--- config.mk ---
export PLATFORM = asap7
export DESIGN_NAME = vischain_ctrl
export DESIGN_NICKNAME = d
export VERILOG_FILES = /design/src/rtl/vischain_ctrl.sv
export SDC_FILE = /design/constraint.sdc
export NUM_CORES = 1
export LEC_CHECK = 0
export ABC_AREA = 1
export BUFFER_PORTS_ARGS = -buffer_cell BUFx2_ASAP7_75t_R
export CORE_UTILIZATION = 45
export CORNER = TC
export DETAILED_ROUTE_END_ITERATION = 7
export GPL_ROUTABILITY_DRIVEN = 0
export HOLD_SLACK_MARGIN = 3.0
export PLACE_DENSITY = 0.71
export SYNTH_ARGS = -nofsm -noshare
export SYNTH_HDL_FRONTEND = slang
export SYNTH_SLANG_ARGS = --single-unit
--- constraint.sdc ---
# times in ps, capacitances in fF
create_clock -name clock -period 773 [get_ports clock]
set_input_delay 154.6 -clock clock [delete_from_list [all_inputs] [get_ports clock]]
set_output_delay 154.6 -clock clock [all_outputs]
set_load 0.5 [all_outputs]
--- src/rtl/vischain_ctrl.sv ---
// vischain_ctrl: loads a correlator visibility chain on done_i and drains it onto a valid/ready stream
module vischain_ctrl #(
  parameter int LENGTH = 3,
  parameter int WIDTH  = 7,
  parameter int FBITS  = 16
) (
  input  logic             clock,
  input  logic             reset,
  input  logic             done_i,
  output logic             chain_load_o,
  output logic             chain_shift_o,
  input  logic             chain_valid_i,
  input  logic [WIDTH-1:0] chain_data_i,
  output logic             m_tvalid_o,
  input  logic             m_tready_i,
  output logic             m_tlast_o,
  output logic [WIDTH-1:0] m_tdata_o,
  output logic             busy_o,
  output logic             overflow_o,
  output logic [FBITS-1:0] frames_o
);
  localparam int WORDS = 2 * LENGTH;
  localparam int IW = (WORDS > 1) ? $clog2(WORDS) : 1;
  typedef enum logic [1:0] {IDLE, LOAD, DRAIN} state_t;
  state_t state_q, state_d;
  logic [IW-1:0] idx_q, idx_d;
  logic [FBITS-1:0] frames_q, frames_d;
  logic overflow_q, overflow_d;
  logic hs, last_hs;
  always_ff @(posedge clock) begin
    if (reset) begin
      state_q    <= IDLE;
      idx_q      <= '0;
      frames_q   <= '0;
      overflow_q <= 1'b0;
    end else begin
      state_q    <= state_d;
      idx_q      <= idx_d;
      frames_q   <= frames_d;
      overflow_q <= overflow_d;
    end
  end
  // A strobe landing on the final handshake relaunches instead of being dropped.
  always_comb begin
    state_d = state_q == IDLE  ? (done_i ? LOAD : IDLE) :
              state_q == LOAD  ? DRAIN :
              state_q == DRAIN ? (last_hs ? (done_i ? LOAD : IDLE) : DRAIN) :
              IDLE;
    idx_d = (state_q == LOAD || last_hs) ? '0 : hs ? idx_q + 1'b1 : idx_q;
    frames_d = frames_q + FBITS'(last_hs);
    overflow_d = overflow_q | (done_i & (state_q != IDLE) & ~last_hs);
  end
  always_comb begin
    chain_load_o  = state_q == LOAD;
    m_tvalid_o    = (state_q == DRAIN) & chain_valid_i;
    m_tdata_o     = chain_data_i;
    m_tlast_o     = m_tvalid_o & (idx_q == IW'(WORDS - 1));
    hs            = m_tvalid_o & m_tready_i;
    last_hs       = hs & m_tlast_o;
    chain_shift_o = hs;
    busy_o        = state_q != IDLE;
    overflow_o    = overflow_q;
    frames_o      = frames_q;
  end
endmodule

### Yosys cells after proc, flatten, opt, wreduce, memory -nomap -nowiden

Cells that the tools add are included.

| storage, ports and cells | value |
|---|---|
| register bits | 22 |
| bits of input ports | 12 |
| output and inout port bits | 29 |
| word-level logic and storage cells | 26 |

| operators by class | value |
|---|---|
| add/subtract/negate cells | 2 |
| equality and inequality tests | 3 |
| mux-type cells | 5 |
| bitwise logic cells | 8 |
| reductions and logical operators | 4 |

Operators with widths:

| kind | count |
|---|---|
| $add A16 B1 Y16 | 1 |
| $mux W2 | 4 |
| $and A1 B1 Y1 | 6 |
| $add A3 B1 Y3 const B | 1 |
| $eq A3 B3 Y1 const B | 1 |
| $eq A2 B1 Y1 const B | 1 |
| $eq A2 B2 Y1 const B | 1 |
| $logic_not A2 Y1 | 1 |
| $reduce_bool A2 Y1 | 1 |
| $reduce_or A2 Y1 | 1 |
| $logic_or A1 B1 Y1 | 1 |
| $mux W1 | 1 |
| $not A1 Y1 | 1 |
| $or A1 B1 Y1 | 1 |

### Longest topological paths before layout

Gate-level depths: netlist of run 1.

| depth | value |
|---|---|
| depth after elaboration | 8 |
| mapped depth | 8 |
| depth with buffers taken out | 8 |

### Worst setup path after synthesis of run 1

OpenSTA, ideal clock, no wires.

| timing | value |
|---|---|
| path type | input to output |
| from | input chain_valid_i |
| to | output chain_shift_o |
| arrival time | 194.2 ps |
| data required time | 618.4 ps |
| setup slack | 424.2 ps |
| cell stages on the path | 2 |
| cell sequence | NAND3x2 > NOR2x2 |

| on the way | value |
|---|---|
| cells in the longest elaborated chain, start to end | 2 |

RTL lines:

| item | RTL line | text |
|---|---|---|
| start, declared | 12 | `input logic chain_valid_i,` |
| $and A1 B1 Y1 | 55 | `m_tvalid_o = (state_q == DRAIN) & chain_valid_i;` |
| $and A1 B1 Y1 | 58 | `hs = m_tvalid_o & m_tready_i;` |
| end, declared | 11 | `output logic chain_shift_o,` |

No other way between the ends.

### Worst setup path after layout of run 1

Ends and elaborated chain as after synthesis.

==> results of run 1 <==
worst paths after layout:
path	slack, ps	depth (start not counted)	end
min	61	1	frames_o[4]
max	366	4	chain_shift_o
max reg2reg	496	8	frames_o[8]
min reg2reg	61	1	frames_o[4]
layer usage:
| layer | GRT usage, % | wire length [um] |
|---|---|---|
| M2 | 11.7 | 110 |
| M3 | 11.7 | 151 |
| M4 | 1.62 | 19 |
| M5 | 3.34 | 21 |
| M6 | 0 | 0 |
| M7 | 0 | 0 |
final cells by class:
cell class                      instances  area [um^2]  share of cell area (%)
Multi-Input combinational cell         89         10.1                    47.2
Tap cell                               46         1.34                    6.30
Timing Repair Buffer                   26         1.90                    8.90
Clock buffer                            3        0.219                    1.03
Inverter                               30         1.37                    6.43
Sequential cell                        22         6.42                    30.1
cells in the mapped netlist (all sizes together):
master | instances | share of area (%)
INV | 30 | 7.4
DFFHQN | 22 | 35
NOR2 | 20 | 10
AND2 | 9 | 4.6
AND3 | 9 | 4.4
AOI21 | 9 | 5.7
NAND2 | 9 | 4.6
AO21 | 8 | 3.8
BUF | 8 | 3.2
NAND3 | 7 | 8.2
OR3 | 4 | 1.9
OA21 | 3 | 1.7
OAI21 | 3 | 1.9
NOR3 | 2 | 3.2
XOR2 | 2 | 1.7
AO22 | 1 | 0.71
AO32 | 1 | 0.63
AOI211 | 1 | 0.95
OR4 | 1 | 0.55
kinds of logic after synthesis:
logic type | count (synthesis)
buffers and inverters | 38
AO/OA/AOI/OAI | 26
AND/OR/NAND/NOR | 61
XOR/XNOR | 2
flip-flops | 22
through the flow:
stage	setup slack [ps]	power (mW)	hold slack (ps)	std cells
global placement	367	0.0405	62.9	213
floorplan	424	0.0396	58.4	149
CTS	366	0.0536	62.1	216
detailed placement	366	0.0407	63.5	213
finish	366	0.0530	61.4	216
global route	363	0.0549	64.5	216
critical path, cell delays in order:
cell and delay [ps]:
BUFx2 23, NAND3x2 26, NOR2x2 23, BUFx2 24
power groups by stage:
stage,Combinational [mW],Clock (mW),Sequential (mW)
floorplan,0.00363,0,0.0360
global placement,0.00448,0,0.0361
detailed placement,0.00458,0,0.0361
CTS,0.00458,0.0145,0.0345
global route,0.00478,0.0155,0.0345
finish,0.00453,0.0139,0.0345
registers in the layout, indices dropped and copies added (netlist names):
| name | count |
|---|---|
| frames_o | 16 |
| idx_q | 3 |
| state_q | 2 |
| overflow_o | 1 |
==> flow_summary.yaml, run 1 <==
status:
  status: "finished, final reports clean"
layout:
  final_common_cell: "BUFx2"
  final_cell_mix: "BUFx2, INVx1, DFFHQNx1"
  final_area_um2: 21.3
  num_antenna_cells: 0
  nFillCells: 203
  synthToLayoutAreaGrowth_pct: 15.6
  nNetsFinal: 184
  final_core_util_pct: 53.8
  drive_gt1_share_pct: 32.4
power_and_ir_drop:
  swShare_pct: 24.6
  p_int_uw: 39.9
  p_seq_share_pct: 65.2
  irDropWorstVdd_uv: 811
  combPwrFrac_pct: 8.5
  p_switching_uw: 13.1
  leakage_nw: 18.1
  power.density_nw_per_um2: 2490
  clockPowerShare_pct: 26.3
sta:
  tightest_slew_ps: 68.2
  rsz0062_at_grt: "false"
  hold_viol: 0
  clock.fmax_mhz: 2460
  finalMaxSlewViolations: 0
  fin_tns_setup_ps: 0
  slew_headroom_pct: 78.7
  setup_viol: 0
  clock_skew_ps: 4.21
  timing.final.crit_share_pct: 52.6
  fin_crit_ps: 407
synth:
  synth-seq-area-share_pct: 34.8
  synthCells: 149
  synth_cell_types: 26
  synthAdderAreaFrac_pct: 0
  synth_nets: 161
  synth_warnings: 1
  synth_compound_area_share_pct: 15.3
  syn_area_um2: 18.4
  synth_simple_gate_area_share_pct: 37.5
  synth_xor_area_share_pct: 1.74
  synth_comb_area_leader: "simple AND/OR/NAND/NOR gates"
  ys_seq_elements: 22
  synth_area_per_cell_um2: 0.124
global_routing:
  grt_overflow_total: 0
  track_usage_pct: 5.78
  grt_pass1_vias: 1197
  grt_pass1_wl_um: 510
  grt_max_degree: 14
setup_path:
  critPathCaptureType: "primary output"
  crit_type: "input pin to primary output"
  worstPathRequired_ps: 618
  cp.arrival_ps: 252
  r2r_start: "state_q[0]"
  critPathLaunchType: "input pin"
  cp_max_fo: 4
  startpoint: "chain_valid_i"
placement:
  place_hpwl_um: 247
  dpl_cell_area_um2: 21.1
  port_buffers: 26
floorplanning:
  die_w_um: 8.40
  start_util_pct: 46.6
  core_area_um2: 39.6
  die_h_um: 8.40
  die-area_um2: 70.5
  io_pins: 41
  row_count: 23
clock_network:
  clock_sinks: 22
  root_buffer: "BUFx2"
  clk_pin_slew_ps: 36
  cts-hold-fix-buffers: 0
  numCtsBuffers: 3
  post_cts_resized: 0
  insertion_delay_ps: 48
  cts_tree: "built"
  htreeDepth: 1
  cts_setup_buffers: 0
  clock_path_buffers: 2
route:
  ant_nets: 0
  finalWirelength_um: 302
  drc: 0
  vias: 1206
  first_pass_iters: 2
  wire_per_inst_um: 1.40
  first_iter_violations: 31
  vias_per_cell: 5.58
flow_run:
  drv_cap: 0
min_path:
  worstHoldStart: "frames_o[4]"
  min_path_type: "flip-flop to flip-flop"
(Power assumes the default switching activity.)
==> run 2, diff against run 1 <==
clock period = 387 ps   (was 773 ps; I/O delays follow)
==> flow_summary.yaml, run 2 (synthesized netlist as in run 1, its figures left out) <==
setup_path:
  worstPathCellList: "INVx1 > OR3x1 > NOR2x1 > BUFx2"
  worstPathRequired_ps: 310
  r2r_slack_ps: 106
  slowest_stage: "DFFHQNx1"
  crit_buf_inv: 2
  slowest_delay_ps: 68
  r2r-end: "frames_o[8]"
  cp.arrival_ps: 219
  crit_type: "flip-flop to primary output"
  cp_top_family: "flip-flops"
  cp_max_fo: 3
  reg2reg_depth: 8
  critPathLaunchType: "flip-flop"
  critPathCaptureType: "primary output"
  r2r_start: "state_q[0]"
sta:
  slew_headroom_pct: 78.7
  hold_viol: 0
  rsz0062_at_grt: "false"
  tightest_slew_ps: 68.3
  setup_viol: 0
  finalMaxSlewViolations: 0
  timing.final.crit_share_pct: 76.5
  fin_crit_ps: 296
  fin_tns_setup_ps: 0
  hold_ws_ps: 47.4
  fin_ws_ps: 91.1
  clock.fmax_mhz: 3380
  clock_skew_ps: 4.69
placement:
  dp_slack_ps: 104
  place_hpwl_um: 248
  port_buffers: 26
global_routing:
  grt_pass1_vias: 1219
  grt_overflow_total: 0
  track_usage_pct: 5.61
  grt_max_degree: 14
  grt_pass1_wl_um: 505
clock_network:
  insertion_delay_ps: 49
  clk_pin_slew_ps: 40
  clock_sinks: 22
  clock_path_buffers: 2
  root_buffer: "BUFx2"
  htreeDepth: 1
  post_cts_resized: 0
  cts_tree: "built"
  cts-hold-fix-buffers: 0
  numCtsBuffers: 3
  cts_setup_buffers: 0
power_and_ir_drop:
  p_switching_uw: 27.6
  p_seq_share_pct: 61.6
  irDropWorstVdd_uv: 1810
  clockPowerShare_pct: 30.4
  p_total_uw: 112
  swShare_pct: 24.7
  combPwrFrac_pct: 8.0
  power.density_nw_per_um2: 5220
  leakage_nw: 18.3
  p_int_uw: 84.3
min_path:
  min_to: "overflow_o"
  min_path_type: "input pin to flip-flop"
  holdPathStages: 2
  worstHoldStart: "done_i"
flow_run:
  drv_cap: 0
route:
  vias: 1231
  finalWirelength_um: 298
  ant_nets: 0
  first_pass_iters: 2
  wire_per_inst_um: 1.37
  m2Wirelength_um: 106
  first_iter_violations: 7
  drc: 0
  vias_per_cell: 5.67
  dr_wl_m4_um: 20
  wl_m3_um: 151
layout:
  final_cell_mix: "BUFx2, INVx1, DFFHQNx1"
  final_core_util_pct: 54.1
  nFillCells: 204
  num_antenna_cells: 0
  largest_reg_flops: 16
  final_common_cell: "BUFx2"
  synthToLayoutAreaGrowth_pct: 16.2
  drive_gt1_share_pct: 32.7
  nNetsFinal: 184
floorplanning:
  io_pins: 41
  die-area_um2: 70.5
  start_util_pct: 46.6
  die_h_um: 8.40
  core_area_um2: 39.6
  die_w_um: 8.40
  row_count: 23
status:
  status: "finished, final reports clean"
run 2: cell count changes in the layout (fill, tap and decap cells not counted):
cell	previous run	this run
BUFx4f	0	1
run 2: how the worst max path moves through the flow:
stage,start,endpoint,depth (start not counted),slack (ps)
finish,idx_q[1],m_tlast_o,4,91
global placement,chain_valid_i,frames_o[11],7,108
CTS,idx_q[1],m_tlast_o,4,91
floorplan,state_q[0],frames_o[8],8,131
global route,state_q[1],chain_shift_o,4,84
detailed placement,chain_valid_i,frames_o[11],7,104
run 2: area by class of cell:
| cell class | count | area, um^2 | area share [%] |
|---|---|---|---|
| inverter | 30 | 1.37 | 6.40 |
| tap | 46 | 1.34 | 6.26 |
| timing repair buffer | 26 | 1.90 | 8.85 |
| clock buffer | 4 | 0.335 | 1.57 |
| sequential | 22 | 6.42 | 30.0 |
| multi-input combinational | 89 | 10.1 | 47.0 |
run 2: metrics by stage:
| step | area [um^2] | instances |
|---|---|---|
| 5_1_grt | 21.4 | 217 |
| 2_1_floorplan | 18.4 | 149 |
| 4_1_cts | 21.4 | 217 |
| 3_5_place_dp | 21.1 | 213 |
| 3_3_place_gp | 21.1 | 213 |
| 6_report | 21.4 | 217 |
run 2: per-layer routing:
layer	part of all wire [%]	track usage, %
M2	36	10.8
M3	51	12.1
M4	6.7	1.80
M5	6.4	2.58
M6	0	0
M7	0	0
run 2: power groups by stage:
| stage | combinational [mW] | sequential (mW) | clock [mW] |
|---|---|---|---|
| 4_1_cts | 0.00911 | 0.0689 | 0.0345 |
| 3_5_place_dp | 0.00909 | 0.0720 | 0 |
| 5_1_grt | 0.00956 | 0.0690 | 0.0363 |
| 3_3_place_gp | 0.00891 | 0.0720 | 0 |
| 6_report | 0.00897 | 0.0689 | 0.0340 |
| 2_1_floorplan | 0.00725 | 0.0719 | 0 |
==> run 3, diff against run 2 <==
PLACE_DENSITY = 0.74   (was 0.71)
clock period = 270 ps   (was 387 ps; I/O delays follow)
==> flow_summary.yaml, run 3 (synthesized netlist as in run 1, its figures left out) <==
floorplanning:
  die-area_um2: 70.5
  io_pins: 41
  row_count: 23
  start_util_pct: 46.6
  die_w_um: 8.40
  die_h_um: 8.40
  core_area_um2: 39.6
global_routing:
  track_usage_pct: 5.94
  grt_max_degree: 14
  grt_overflow_total: 0
  grt_pass1_vias: 1264
  grt_pass1_wl_um: 532
power_and_ir_drop:
  irDropWorstVdd_uv: 2710
  leakage_nw: 20.8
  power.density_nw_per_um2: 7220
clock_network:
  clock_path_buffers: 2
  clock_sinks: 22
  insertion_delay_ps: 49
  root_buffer: "BUFx2"
  numCtsBuffers: 3
  clk_pin_slew_ps: 40
  cts_tree: "built"
  htreeDepth: 1
  cts-hold-fix-buffers: 0
flow_run:
  drv_cap: 0
layout:
  nNetsFinal: 197
  final_common_cell: "BUFx2"
  drive_gt1_share_pct: 38.6
  final_cell_mix: "BUFx2, INVx1, DFFHQNx1"
  num_antenna_cells: 0
  final_area_um2: 22.6
  synthToLayoutAreaGrowth_pct: 22.6
  largest_reg_flops: 16
sta:
  setup_viol: 0
  clock_skew_ps: 4.49
  timing.final.crit_share_pct: 99.4
  tightest_slew_ps: 65.2
  fin_tns_setup_ps: 0
  fin_crit_ps: 268
  slew_headroom_pct: 79.6
  hold_viol: 0
  finalMaxSlewViolations: 0
  fin_ws_ps: 1.71
  rsz0062_at_grt: "true"
  clock.fmax_mhz: 3730
  hold_ws_ps: 23.4
route:
  vias: 1296
  wire_per_inst_um: 1.42
  ant_nets: 0
  first_pass_iters: 2
  finalWirelength_um: 327
  drc: 0
  first_iter_violations: 25
  vias_per_cell: 5.63
setup_path:
  r2r_start: "state_q[1]"
  startpoint: "state_q[1]"
  cp_max_fo: 4
  worstPathRequired_ps: 216
  cp.arrival_ps: 214
  critPathLaunchType: "flip-flop"
  crit_type: "flip-flop to primary output"
  critPathCaptureType: "primary output"
placement:
  dp_slack_ps: 8.75
  port_buffers: 26
  place_hpwl_um: 262
  dpl_cell_area_um2: 21.3
min_path:
  min_path_type: "input pin to flip-flop"
  worstHoldStart: "done_i"
status:
  status: "finished, final reports clean"
run 3: changes by cell type in the layout (fill, tap and decap cells not counted):
| cell | delta |
|---|---|
| INVx1 | -1 |
| BUFx2 | -1 |
| OR3x1 | -1 |
| INVx2 | +1 |
| BUFx3 | +14 |
| OR3x2 | +1 |
run 3: area by class of cell:
type | instances | area, um^2
Fill cell | 211 | 17.0
Multi-Input combinational cell | 89 | 10.1
Sequential cell | 22 | 6.42
Timing Repair Buffer | 39 | 3.05
Inverter | 30 | 1.39
Tap cell | 46 | 1.34
Clock buffer | 4 | 0.335
run 3: timing repair:
item | in CTS | in global routing
setup buffers | 0 | 10
setup endpoints to repair | 0 | 6
resized for setup | 0 | 3
run 3: metrics by stage:
step / cells / utilization, % / power (mW)
global route: 230 / 57.1 / 0.167
floorplan: 149 / - / 0.113
finish: 230 / 57.1 / 0.163
detailed placement: 216 / 53.9 / 0.117
CTS: 220 / 54.8 / 0.162
global placement: 216 / 53.9 / 0.116
run 3: power by group:
part | leakage (nW) | switching [mW] | internal (mW)
clock network | 0.341 | 0.0306 | 0.0183
registers | 4.83 | 0.00143 | 0.0971
logic | 15.6 | 0.00823 | 0.00746
run 3: routing by layer:
layer  global-route usage, %  wire (um)
M2                      11.4        114
M3                      12.8        164
M4                      2.16         24
M5                      2.39         24
M6                    0.0948          0
M7                         0          0
run 3: path summary, 6_finish.rpt:
check	endpoint	slack [ps]	cells past startpoint
min	overflow_o	23	2
max	chain_shift_o	2	4
min reg2reg	frames_o[4]	60	1
max reg2reg	frames_o[9]	4	8
run 3: critical path, stage by stage (launching register included):
cell	delay (ps)
DFFHQNx1	77
INVx3	16
NAND3x2	24
NOR2x2	24
BUFx3	23
